$ cat config.mk
export PLATFORM = asap7
export DESIGN_NAME = i2s_rx_deser_flat
export DESIGN_NICKNAME = d
export VERILOG_FILES = /design/src/rtl/i2s_rx_deser_if.sv /design/src/rtl/i2s_rx_deser.sv /design/src/flat_wrapper.sv
export SDC_FILE = /design/constraint.sdc
export NUM_CORES = 1
export LEC_CHECK = 0
export ABC_AREA = 1
export BUFFER_PORTS_ARGS = -buffer_cell BUFx2_ASAP7_75t_R
export CAP_MARGIN = 20
export CORE_MARGIN = 1
export CORE_UTILIZATION = 55
export CORNER = WC
export CTS_CLUSTER_SIZE = 30
export DETAILED_ROUTE_END_ITERATION = 8
export GPL_TIMING_DRIVEN = 0
export PLACE_DENSITY = 0.79
export SYNTH_ARGS = -nofsm -noshare
export SYNTH_HDL_FRONTEND = slang
export SYNTH_SLANG_ARGS = --single-unit
$ cat constraint.sdc
# times in ps, capacitances in fF
create_clock -name clk_i -period 395 [get_ports clk_i]
set_input_delay 19.75 -clock clk_i [delete_from_list [all_inputs] [get_ports clk_i]]
set_output_delay 19.75 -clock clk_i [all_outputs]
set_load 2 [all_outputs]
$ cat src/rtl/i2s_rx_deser_if.sv
// I2S receiver pin/sample bundle: serial WS/SD in, parallel sample plus status out.
// slave = receiver side, master = pin driver / sample consumer side.
interface i2s_rx_deser_if #(
  parameter int PKT_WIDTH = 16
);
  logic                        ws_i;
  logic                        sd_i;
  logic signed [PKT_WIDTH-1:0] pkt_o;
  logic                        pktChanged_o;
  logic                        locked_o;
  logic                        frameErr_o;

  modport slave (
    input  ws_i, sd_i,
    output pkt_o, pktChanged_o, locked_o, frameErr_o
  );

  modport master (
    output ws_i, sd_i,
    input  pkt_o, pktChanged_o, locked_o, frameErr_o
  );
endinterface

$ cat src/rtl/i2s_rx_deser.sv
// I2S serial-to-parallel receiver in the bit-clock domain: locks to WS, emits one sample per frame.
// Build option I2S_RX_MONO_SUM_EN: output floor((L+R)/2) after the right slot instead of the left word.
module i2s_rx_deser #(
  parameter int PKT_WIDTH  = 16,
  parameter int SLOT_WIDTH = 16
) (
  input logic           clk_i,
  input logic           rst_i,
  i2s_rx_deser_if.slave bus
);
  localparam int CNT_W = $clog2(SLOT_WIDTH + 1);
  localparam logic [CNT_W-1:0] CNT_LSB  = CNT_W'(PKT_WIDTH - 1);
  localparam logic [CNT_W-1:0] CNT_PKT  = CNT_W'(PKT_WIDTH);
  localparam logic [CNT_W-1:0] CNT_LAST = CNT_W'(SLOT_WIDTH - 1);
  localparam logic [CNT_W-1:0] CNT_SAT  = CNT_W'(SLOT_WIDTH);

  typedef enum logic [1:0] {UNLOCKED, LEFT, RIGHT} state_t;

  state_t                      state;
  logic [CNT_W-1:0]            bitCnt;
  logic                        wsQ;
  logic [PKT_WIDTH-2:0]        shiftReg;
  logic signed [PKT_WIDTH-1:0] word_p0;
  logic                        vld_p0;

  logic                        wsEdge, wsFall, wsRise;
  logic                        inSlot, goodEdge, frameBad, lsbHere;
  logic signed [PKT_WIDTH-1:0] rxWord;

`ifdef I2S_RX_MONO_SUM_EN
  logic signed [PKT_WIDTH-1:0] leftHold;
  logic                        leftOk;

  function automatic logic signed [PKT_WIDTH-1:0] monoMean(
    input logic signed [PKT_WIDTH-1:0] l,
    input logic signed [PKT_WIDTH-1:0] r
  );
    logic signed [PKT_WIDTH:0] s;
    s = (PKT_WIDTH+1)'(l) + (PKT_WIDTH+1)'(r);
    return s[PKT_WIDTH:1];
  endfunction
`endif

  assign wsEdge   = bus.ws_i ^ wsQ;
  assign wsFall   = wsQ & ~bus.ws_i;
  assign wsRise   = ~wsQ & bus.ws_i;
  assign inSlot   = (state != UNLOCKED);
  assign goodEdge = (bitCnt == CNT_LAST) &&
                    (((state == LEFT) && wsRise) || ((state == RIGHT) && wsFall));
  // Any unexpected edge, or the count running past the slot end, breaks alignment.
  assign frameBad = inSlot && (wsEdge ? !goodEdge : (bitCnt == CNT_SAT));
  assign lsbHere  = inSlot && (bitCnt == CNT_LSB) && !frameBad;
  assign rxWord   = {shiftReg, bus.sd_i};

  always_ff @(posedge clk_i) begin
    if (rst_i) begin
      state            <= UNLOCKED;
      bitCnt           <= '0;
      wsQ              <= bus.ws_i;
      shiftReg         <= '0;
      word_p0          <= '0;
      vld_p0           <= 1'b0;
      bus.pkt_o        <= '0;
      bus.pktChanged_o <= 1'b0;
      bus.locked_o     <= 1'b0;
      bus.frameErr_o   <= 1'b0;
`ifdef I2S_RX_MONO_SUM_EN
      leftHold         <= '0;
      leftOk           <= 1'b0;
`endif
    end else begin
      wsQ <= bus.ws_i;
      if (inSlot && (bitCnt < CNT_PKT))
        shiftReg <= rxWord[PKT_WIDTH-2:0];

      // p0 -> output: a pending word is dropped if its slot turns out bad this cycle
      bus.pktChanged_o <= vld_p0 && !frameBad;
      if (vld_p0 && !frameBad)
        bus.pkt_o <= word_p0;

      // LSB sample -> p0
      vld_p0 <= 1'b0;
`ifdef I2S_RX_MONO_SUM_EN
      if (lsbHere && (state == LEFT)) begin
        leftHold <= rxWord;
        leftOk   <= bus.locked_o;
      end
      if (lsbHere && (state == RIGHT) && leftOk) begin
        word_p0 <= monoMean(leftHold, rxWord);
        vld_p0  <= 1'b1;
      end
`else
      if (lsbHere && (state == LEFT) && bus.locked_o) begin
        word_p0 <= rxWord;
        vld_p0  <= 1'b1;
      end
`endif

      if (frameBad) begin
        bus.frameErr_o <= 1'b1;
        bus.locked_o   <= 1'b0;
        bitCnt         <= '0;
        // A falling offender is itself a valid left-slot start.
        state          <= wsFall ? LEFT : UNLOCKED;
`ifdef I2S_RX_MONO_SUM_EN
        leftOk         <= 1'b0;
`endif
      end else begin
        case (state)
          UNLOCKED: begin
            if (wsFall) begin
              state  <= LEFT;
              bitCnt <= '0;
            end
          end
          LEFT: begin
            if (goodEdge) begin
              state  <= RIGHT;
              bitCnt <= '0;
            end else if (bitCnt != CNT_SAT) begin
              bitCnt <= bitCnt + 1'b1;
            end
          end
          RIGHT: begin
            if (goodEdge) begin
              state        <= LEFT;
              bitCnt       <= '0;
              bus.locked_o <= 1'b1;
            end else if (bitCnt != CNT_SAT) begin
              bitCnt <= bitCnt + 1'b1;
            end
          end
          default: state <= UNLOCKED;
        endcase
      end
    end
  end
endmodule

$ cat src/flat_wrapper.sv
// flat-port wrapper written by rule: the top's interface ports become plain ports
module i2s_rx_deser_flat 
#(
  parameter int PKT_WIDTH  = 16,
  parameter int SLOT_WIDTH = 16
)
  (clk_i, rst_i, bus_ws_i, bus_sd_i, bus_pkt_o, bus_pktChanged_o, bus_locked_o, bus_frameErr_o);
  i2s_rx_deser_if #(.PKT_WIDTH(PKT_WIDTH)) bus_i ();
  input logic clk_i;
  input logic rst_i;
  input wire logic [$bits(bus_i.ws_i)-1:0] bus_ws_i;
  input wire logic [$bits(bus_i.sd_i)-1:0] bus_sd_i;
  output wire logic [$bits(bus_i.pkt_o)-1:0] bus_pkt_o;
  output wire logic [$bits(bus_i.pktChanged_o)-1:0] bus_pktChanged_o;
  output wire logic [$bits(bus_i.locked_o)-1:0] bus_locked_o;
  output wire logic [$bits(bus_i.frameErr_o)-1:0] bus_frameErr_o;
  assign bus_i.ws_i = bus_ws_i;
  assign bus_i.sd_i = bus_sd_i;
  assign bus_pkt_o = bus_i.pkt_o;
  assign bus_pktChanged_o = bus_i.pktChanged_o;
  assign bus_locked_o = bus_i.locked_o;
  assign bus_frameErr_o = bus_i.frameErr_o;
  i2s_rx_deser #(.PKT_WIDTH(PKT_WIDTH), .SLOT_WIDTH(SLOT_WIDTH)) u_core (.clk_i(clk_i), .rst_i(rst_i), .bus(bus_i));
endmodule
==> reports/qor.csv, run 1 <==
stage;metric;value;unit
routing;via_per_inst;5.84;
global_routing;grt_max_degree;12;
logic_synthesis;yosysMostFrequentCell;INVx1;
critical_path;worstPathCellList;XNOR2x2 -> INVx2 -> OAI21x1 -> BUFx2 -> BUFx2 -> AO21x2 -> AOI21x1;
floorplan;die_h;11.2;um
floorplan;core;81.8;um^2
power;p_per_area;5990;nW/um^2
finish;antenna-diode-count;0;
logic_synthesis;synth_area_per_cell;0.130;um^2
logic_synthesis;mappedNetlistArea;47.0;um^2
critical_path;max_stage_delay;113;ps
flow_run;max_cap_violations;0;
timing;slew_headroom;68.3;%
logic_synthesis;synth_nets;365;
finish;drive_gt1_share;44.4;%
floorplan;die_x;11.2;um
timing;setup_slack;-5.92;ps
logic_synthesis;yosysUniqueCellTypes;26;
critical_path;cpMaxStageDelayCell;DFFHQNx1;
clock_tree;h-tree-depth;3;
placed_design;portBuffers;22;
logic_synthesis;synthArstFlopShare;0;%
critical_path;cp_common_cell;BUFx2;
global_routing;grt_pass1_vias;2876;
logic_synthesis;ys_seq_elements;59;
clock_tree;tritoncts;built;
routing;drc;0;
routing;wirelength;728;um
power;p_leak;880;nW
routing;drt_iter0_markers;76;
critical_path;worstSetupStartpointType;register;
worst_hold_path;hold-path-cell-count;4;
critical_path;cp.arrival;470;ps
power;ir_worst_vdd;2.75;mV
timing;setup_viol;14;
floorplan;start_util;57.4;%
worst_hold_path;worstHoldPathType;primary input to register;
logic_synthesis;post-synth-top-area-cell;DFFHQNx1;
clock_tree;clock-sinks;59;
routing;routedWlPerCell;1.42;um
finish;nFillCells;378;
logic_synthesis;synth-main-ff-cell;DFFHQNx1;
critical_path;worstPathMaxFanout;6;
logic_synthesis;yosysSeqAreaShare;36.6;%
clock_tree;cts-root-buf;BUFx2;
logic_synthesis;synthesis.instances;361;
floorplan;num_io_pins;23;
finish;nets;447;
critical_path;critPathKind;register to register;
timing;rsz0062_at_grt;yes;
critical_path;crit_buf_inv;3;
timing;setup_tns;-48.4;ps
timing;fmax;2490;MHz
timing;hold_viol_final;0;
floorplan;die-area;126;um^2
timing;finalClockSkew;9.65;ps
critical_path;crit_required;464;ps
logic_synthesis;ys_top_cells_by_count;INVx1, DFFHQNx1, OAI21x1;
timing;finalCriticalPeriod;401;ps
logic_synthesis;synth_warnings;1;
placed_design;dp_hpwl;489;um
logic_synthesis;synth_top_cell_area_share;36.6;%
finish;areaGrowthSynthToFinish;24.8;%
clock_tree;clk_transition_reported_paths;51;ps
routing;final_antenna_net_count;0;
run_status;violations;setup timing;
routing;vias;3003;
global_routing;overflow;0;
clock_tree;numCtsBuffers;9;
critical_path;path_delay_family;flip-flops;
critical_path;end_kind;register;
logic_synthesis;synth_area_leaders;DFFHQNx1, OAI21x1, AOI21x1;
critical_path;reg2regPathDepth;7;
timing;period_share;101;%
critical_path;worst-path-stages;7;
run_status;outcome;finished, violations left;
clock_tree;cts_buffer_depth;2;
global_routing;grt_first_pass_wirelength;1260;um
timing;slew_viol_final;0;
routing;firstDrtPassIters;3;
floorplan;rows;33;
global_routing;track_usage;7.59;%
finish;fin_util;71.7;%
placed_design;dp_slack;-74.0;ps
timing;worst_slew_pin_slew;102;ps
placed_design;place.gp.congestion;0.532;
clock_tree;clkLatencyLatePin;93;ps
## flip-flops by register name, summed over array words and instances, names as in the netlist
| name | cells |
|---|---|
| u_core.bitCnt | 5 |
| u_core.bus.frameErr_o | 1 |
| u_core.bus.locked_o | 1 |
| u_core.bus.pktChanged_o | 1 |
| u_core.bus.pkt_o | 16 |
| u_core.shiftReg | 15 |
| u_core.state | 2 |
| u_core.vld_p0 | 1 |
| u_core.word_p0 | 16 |
| u_core.wsQ | 1 |
## path summary, 6_finish.rpt
kind | startpoint | endpoint | slack, ps
worst max-delay path | u_core.wsQ$_DFF_P_ | u_core.bitCnt[2]$_SDFFE_PP0P_ | -6
worst min-delay path | rst_i | u_core.word_p0[4]$_SDFFE_PP0P_ | 16
worst max register to register | u_core.wsQ$_DFF_P_ | u_core.bitCnt[2]$_SDFFE_PP0P_ | -6
worst min register to register | u_core.word_p0[0]$_SDFFE_PP0P_ | u_core.word_p0[0]$_SDFFE_PP0P_ | 95
## per-layer routing
metal	wire length [um]	global-route usage, %
M5	16	2.55
M7	0	0
M3	365	15.1
M2	300	17.5
M6	0	0
M4	45	1.81
## final cells by class
cell class / instances / area [um^2] / area share, %
buffer: 30 / 2.86 / 4.87
clock buffer: 15 / 2.73 / 4.65
clock inverter: 1 / 0.0729 / 0.124
inverter: 68 / 3.21 / 5.47
multi-input combinational: 202 / 24.6 / 41.9
sequential: 59 / 17.2 / 29.4
tap: 66 / 1.92 / 3.28
timing repair buffer: 73 / 6.07 / 10.3
## through the flow
stage	total power [mW]	hold slack, ps	area [um^2]	cells
after floorplan	0.180	3.73	47.2	361
after global placement	0.184	35.5	50.7	449
after detailed placement	0.184	36.1	50.7	449
after CTS	0.348	6.14	56.6	499
after global routing	0.359	9.85	58.6	514
final	0.351	16.3	58.6	514
## tightest hold or removal path, stage by stage
cell and delay (ps):
BUFx2 19, BUFx2 24, BUFx2 49, AOI21x1 21
## placed cells by master, fill, tap and decap left out, drive strengths merged, types with 2 or more instances in the layout
master / n
OAI21: 37
BUF: 118
NOR2: 28
NAND2: 38
OA211: 15
AOI21: 32
NAND3: 18
INV: 69
OA21: 2
AND2: 23
AO21: 3
DFFHQN: 59
AND3: 3
## kinds of logic (layout without fill, tap and decap cells)
logic type / after synthesis / after routing / synth area share [%]
AND/OR/NAND/NOR: 111 / 111 / 28.5
buffers and inverters: 100 / 187 / 12.4
AO/OA/AOI/OAI: 90 / 90 / 22.2
flip-flops: 59 / 59 / 36.6
XOR/XNOR: 1 / 1 / 0.341
## where the power goes
group	internal, mW	switching, mW
registers	0.143	0.00245
clock network	0.110	0.0546
logic	0.0182	0.0222
## timing repair
action	in CTS	in global routing
pin swaps	20	13
setup buffers	28	13
gates cloned	2	2
setup endpoints to repair	55	55
endpoints found under the hold margin	10	0
hold buffers	6	0
resized for setup	14	23
No activity file was read; power rests on OpenSTA's default activity.
==> run 2: changes to the inputs <==
--- a/config.mk
+++ b/config.mk
@@ -7,7 +7,7 @@
 export LEC_CHECK = 0
 export ABC_AREA = 1
 export BUFFER_PORTS_ARGS = -buffer_cell BUFx2_ASAP7_75t_R
-export CAP_MARGIN = 20
+export CAP_MARGIN = 5
 export CORE_MARGIN = 1
 export CORE_UTILIZATION = 55
 export CORNER = WC
==> constraint.sdc (replaced) <==
# times in ps, capacitances in fF
create_clock -name clk_i -period 395 [get_ports clk_i]
set_input_delay 19.75 -clock clk_i [delete_from_list [all_inputs] [get_ports clk_i]]
set_output_delay 19.75 -clock clk_i [all_outputs]
set_load 5 [all_outputs]
==> run 2 against run 1 <==
  * The flow still finishes with violations (setup timing)
  * Clock skew down 0.11 ps
  * Clock power decreased by 34%
  * Final area decreased by 0.20%
  * Critical path type unchanged
  * Critical endpoint is now u_core.bus.pkt_o[12]$_SDFFE_PP0P_
==> reports/qor.csv, run 2 (same netlist as run 1, synthesis figures left out) <==
stage;metric;value;unit
timing;rsz0062_at_grt;yes;
routing;drt_iter0_markers;63;
critical_path;worstPathCellList;BUFx6f -> NOR2x2 -> NAND2x2 -> NAND2x2 -> AOI21x1 -> AOI21x1 -> BUFx3 -> OAI21x1 -> NOR2x2;
routing;via_per_inst;5.89;
finish;areaGrowthSynthToFinish;24.5;%
critical_path;crit_required;466;ps
global_routing;grt_max_degree;11;
placed_design;portBuffers;22;
clock_tree;cts_buffer_depth;2;
finish;antenna-diode-count;0;
floorplan;die_x;11.2;um
clock_tree;clkLatencyLatePin;94;ps
timing;worst_slew_pin_slew;160;ps
flow_run;max_cap_violations;0;
clock_tree;numCtsBuffers;9;
routing;routedWlPerCell;1.44;um
floorplan;start_util;57.4;%
timing;setup_slack;-24.1;ps
finish;top_regs;u_core.bus.pkt_o (16), u_core.word_p0 (16), u_core.shiftReg (15);
critical_path;end_kind;register;
clock_tree;clk_transition_reported_paths;51;ps
floorplan;num_io_pins;23;
finish;drive_gt1_share;45.6;%
timing;fmax;2390;MHz
finish;nets;440;
global_routing;track_usage;7.72;%
critical_path;worstSetupStartpointType;register;
clock_tree;cts-root-buf;BUFx2;
timing;finalCriticalPeriod;419;ps
routing;final_antenna_net_count;0;
global_routing;grt_first_pass_wirelength;1260;um
critical_path;worstPathMaxFanout;7;
finish;nFillCells;384;
run_status;violations;setup timing;
worst_hold_path;worstHoldPathType;primary input to register;
power;ir_worst_vdd;2.80;mV
placed_design;dp_hpwl;486;um
timing;slew_headroom;50.1;%
placed_design;dp_slack;-77.1;ps
critical_path;max_stage_delay;119;ps
placed_design;place.gp.congestion;0.537;
floorplan;core;81.8;um^2
routing;vias;2987;
global_routing;overflow;0;
critical_path;cpMaxStageDelayCell;DFFHQNx2;
clock_tree;h-tree-depth;3;
floorplan;rows;33;
finish;fin_util;71.5;%
floorplan;die_h;11.2;um
critical_path;cp.arrival;490;ps
clock_tree;clock-sinks;59;
timing;finalClockSkew;9.54;ps
routing;firstDrtPassIters;3;
routing;drc;0;
critical_path;critPathKind;register to register;
finish;mostFrequentLayoutCell;BUFx2;
timing;setup_viol;40;
global_routing;grt_pass1_vias;2849;
run_status;outcome;finished, violations left;
timing;hold_viol_final;0;
finish;mostFrequentLayoutCells;BUFx2, INVx1, DFFHQNx1;
timing;slew_viol_final;0;
timing;setup_tns;-642;ps
timing;period_share;106;%
clock_tree;tritoncts;built;
power;p_leak;844;nW
routing;wirelength;728;um
floorplan;die-area;126;um^2
power;p_per_area;5070;nW/um^2
==> run 2: cell count changes in the layout (fill, tap and decap cells not counted), moves of 3 or more <==
cell,before,now
NAND3x1,17,5
BUFx2,85,80
NAND3x2,1,13
BUFx24,4,1
AND2x2,5,8
BUFx6f,14,11
AND2x4,18,15
==> run 2: metal layers <==
layer | wire length, um | track usage, %
M3 | 370 | 15.4
M6 | 0 | 0
M2 | 294 | 17.6
M4 | 48 | 1.84
M5 | 15 | 2.75
M7 | 0 | 0
==> run 2: cell type report <==
type	count	area [um^2]	area share (%)
multi-input cells	202	25.8	44.2
repair buffers	65	5.63	9.62
plain buffers	31	2.97	5.08
flip-flops and latches	59	17.2	29.5
clock buffers	14	1.60	2.74
clock inverters	2	0.146	0.249
inverters	68	3.16	5.41
well taps	66	1.92	3.29
==> run 2: critical path, delay by kind of cell (launching register included) <==
family,cells,cell delay [ps]
buffers and inverters,2,97
flip-flops,1,119
AO/OA/AOI/OAI,3,103
AND/OR/NAND/NOR,4,76
==> run 2: power breakdown <==
group | internal [mW] | leakage [nW] | total, mW | switching (mW)
clock network | 0.0566 | 29.5 | 0.108 | 0.0513
logic | 0.0181 | 662 | 0.0429 | 0.0241
registers | 0.143 | 153 | 0.146 | 0.00241
==> run 2: stage by stage <==
stage,hold slack (ps),cell area [um^2],total power [mW],instances
2_1_floorplan,3.73,47.2,0.180,361
3_3_place_gp,35.6,50.7,0.184,449
3_5_place_dp,36.2,50.7,0.184,449
4_1_cts,7.41,57.6,0.294,500
5_1_grt,5.46,58.5,0.303,507
6_report,11.4,58.5,0.296,507
==> run 2: timing repair <==
| item | CTS | global route |
|---|---|---|
| hold buffers | 6 | 0 |
| pin swaps | 29 | 20 |
| endpoints found under the hold margin | 10 | 0 |
| gates resized for setup | 31 | 8 |
| setup endpoints to repair | 54 | 54 |
| setup buffers | 27 | 7 |
| gates cloned | 3 | 0 |
==> run 2: worst paths after layout <==
path                                  startpoint                                end  slack (ps)  cells past startpoint
setup / recovery    u_core.state[0]$_SDFFE_PP0P_  u_core.bus.pkt_o[12]$_SDFFE_PP0P_         -24                      9
hold / removal                          bus_ws_i                 u_core.wsQ$_DFF_P_          11                      4
setup reg to reg    u_core.state[0]$_SDFFE_PP0P_  u_core.bus.pkt_o[12]$_SDFFE_PP0P_         -24                      9
hold reg to reg   u_core.word_p0[2]$_SDFFE_PP0P_     u_core.word_p0[2]$_SDFFE_PP0P_          95                      3
==> run 3: changes to the inputs <==
--- a/config.mk
+++ b/config.mk
@@ -9,12 +9,13 @@
 export BUFFER_PORTS_ARGS = -buffer_cell BUFx2_ASAP7_75t_R
 export CAP_MARGIN = 5
 export CORE_MARGIN = 1
-export CORE_UTILIZATION = 55
+export CORE_UTILIZATION = 56
 export CORNER = WC
+export CTS_BUF_LIST = BUFx8_ASAP7_75t_R
 export CTS_CLUSTER_SIZE = 30
 export DETAILED_ROUTE_END_ITERATION = 8
 export GPL_TIMING_DRIVEN = 0
-export PLACE_DENSITY = 0.79
+export PLACE_DENSITY = 0.8
 export SYNTH_ARGS = -nofsm -noshare
 export SYNTH_HDL_FRONTEND = slang
 export SYNTH_SLANG_ARGS = --single-unit
==> run 3 against run 2 <==
  * Critical path depth grew 1
  * Largest power group unchanged
  * Flip-flop and latch count stayed put
  * The run now ends clean
  * Critical endpoint is now u_core.bus.pkt_o[15]$_SDFFE_PP0P_
  * Highest routed layer unchanged
  * Utilization is 2.4 points lower
  * Largest cell class unchanged
==> reports/qor.csv, run 3 (same netlist as run 1, synthesis figures left out) <==
stage;metric;value;unit
run_status;outcome;finished clean;
timing;period_share;98.4;%
timing;finalCriticalPeriod;389;ps
power;p_leak;824;nW
clock_tree;numCtsBuffers;9;
global_routing;grt_max_degree;11;
power;ir_worst_vdd;2.09;mV
timing;worst_slew_pin_slew;100;ps
placed_design;portBuffers;22;
timing;fmax;2570;MHz
placed_design;dp_cells;449;
worst_hold_path;min_to;u_core.wsQ$_DFF_P_;
clock_tree;h-tree-depth;3;
timing;slew_viol_final;0;
finish;nFillCells;404;
routing;drc;0;
clock_tree;clk_transition_reported_paths;21;ps
clock_tree;clock-sinks;59;
finish;nets;430;
floorplan;start_util;57.8;%
routing;wirelength;664;um
clock_tree;tritoncts;built;
routing;firstDrtPassIters;4;
routing;wl_m3;322;um
clock_tree;clkLatencyLatePin;74;ps
floorplan;die_x;11.2;um
timing;rsz0062_at_grt;yes;
routing;via_per_inst;5.71;
routing;m2_length;282;um
placed_design;place.gp.congestion;0.544;
finish;areaGrowthSynthToFinish;19.6;%
critical_path;r2r_end;u_core.bus.pkt_o[15]$_SDFFE_PP0P_;
floorplan;num_io_pins;23;
critical_path;worstSetupStartpointType;register;
global_routing;grt_pass1_vias;2706;
finish;fin_util;69.1;%
worst_hold_path;min-delay-start;bus_ws_i;
global_routing;track_usage;7.18;%
routing;drt_iter0_markers;48;
timing;finalClockSkew;3.84;ps
critical_path;end_kind;register;
floorplan;die_h;11.2;um
critical_path;worstPathMaxFanout;8;
global_routing;grt_first_pass_wirelength;1150;um
finish;top_regs;u_core.bus.pkt_o (16), u_core.word_p0 (16), u_core.shiftReg (15);
routing;final_antenna_net_count;0;
floorplan;rows;33;
timing;setup_tns;0;ps
critical_path;crit_required;447;ps
global_routing;overflow;0;
worst_hold_path;worstHoldPathType;primary input to register;
timing;setup_viol;0;
clock_tree;cts_buffer_depth;2;
timing;slew_headroom;68.7;%
routing;vias;2830;
worst_hold_path;hold-path-cell-count;3;
critical_path;r2r_start;u_core.state[0]$_SDFFE_PP0P_;
finish;mostFrequentLayoutCell;BUFx2;
timing;hold_viol_final;0;
critical_path;reg2regPathDepth;10;
clock_tree;cts-root-buf;BUFx8;
finish;mostFrequentLayoutCells;BUFx2, INVx1, DFFHQNx1;
floorplan;die-area;125;um^2
placed_design;dp_hpwl;479;um
timing;worst_hold_slack;9.59;ps
power;p_per_area;5570;nW/um^2
critical_path;rrSetupSlack;6;ps
flow_run;max_cap_violations;0;
critical_path;critPathKind;register to register;
routing;routed.top_layer;M5;
routing;routedWlPerCell;1.34;um
floorplan;core;81.3;um^2
finish;drive_gt1_share;40.7;%
finish;stdcell_count;496;
routing;routed-wl-m4;41;um
finish;antenna-diode-count;0;
critical_path;cp.arrival;441;ps
[run 3: critical path, cell delays in order (launching register included)]
cell	delay, ps
DFFHQNx2	103
BUFx6f	40
NOR2x2	20
NAND2x2	20
NAND2x2	23
AOI21x1	24
AOI21x1	25
BUFx6f	38
BUFx6f	32
OAI21x1	21
NOR2x2	18
[run 3: area by class of cell]
class / instances / area (um^2) / area share, %
Tap cell: 66 / 1.92 / 3.43
Clock inverter: 4 / 0.306 / 0.545
Timing Repair Buffer: 55 / 4.55 / 8.10
Inverter: 68 / 3.15 / 5.60
Clock buffer: 11 / 1.92 / 3.43
Multi-Input combinational cell: 202 / 24.1 / 43.0
Sequential cell: 59 / 17.2 / 30.6
Buffer: 31 / 2.97 / 5.29
[run 3: how the worst max path moves through the flow]
stage / startpoint / endpoint
finish: u_core.state[0]$_SDFFE_PP0P_ / u_core.bus.pkt_o[15]$_SDFFE_PP0P_
global route: u_core.state[0]$_SDFFE_PP0P_ / u_core.bus.pkt_o[15]$_SDFFE_PP0P_
CTS: u_core.state[0]$_SDFFE_PP0P_ / u_core.bitCnt[0]$_SDFFE_PP0P_
detailed placement: u_core.state[0]$_SDFFE_PP0P_ / u_core.bus.pkt_o[11]$_SDFFE_PP0P_
global placement: u_core.state[0]$_SDFFE_PP0P_ / u_core.bus.pkt_o[8]$_SDFFE_PP0P_
floorplan: u_core.state[0]$_SDFFE_PP0P_ / u_core.bus.pkt_o[3]$_SDFFE_PP0P_
[run 3: timing repair]
item	in CTS	in global routing
setup endpoints to repair	49	38
gates cloned	2	0
pin swaps	6	14
resized for setup	4	9
setup buffers	18	10
hold endpoints to repair	2	0
hold buffers	3	0
[run 3: metal layers]
metal	track usage (%)	up-vias
M1	-	1242
M2	16.3	1477
M3	13.7	92
M4	2.22	19
M5	2.95	0
M6	0	0
M7	0	-
[run 3: per-stage QoR]
stage / worst slack [ps] / area, um^2 / power [mW]
after CTS: 2.28 / 54.9 / 0.314
after global routing: -7.03 / 56.2 / 0.322
final: 6.40 / 56.2 / 0.313
after floorplan: -35.2 / 47.2 / 0.180
after global placement: -71.8 / 50.7 / 0.184
after detailed placement: -75.2 / 50.7 / 0.184
[run 3: where the power goes]
group | internal [mW] | switching, mW | leakage, nW
clock network | 0.0768 | 0.0528 | 40.9
registers | 0.145 | 0.00238 | 152
logic | 0.0148 | 0.0209 | 631
total | 0.236 | 0.0760 | 824
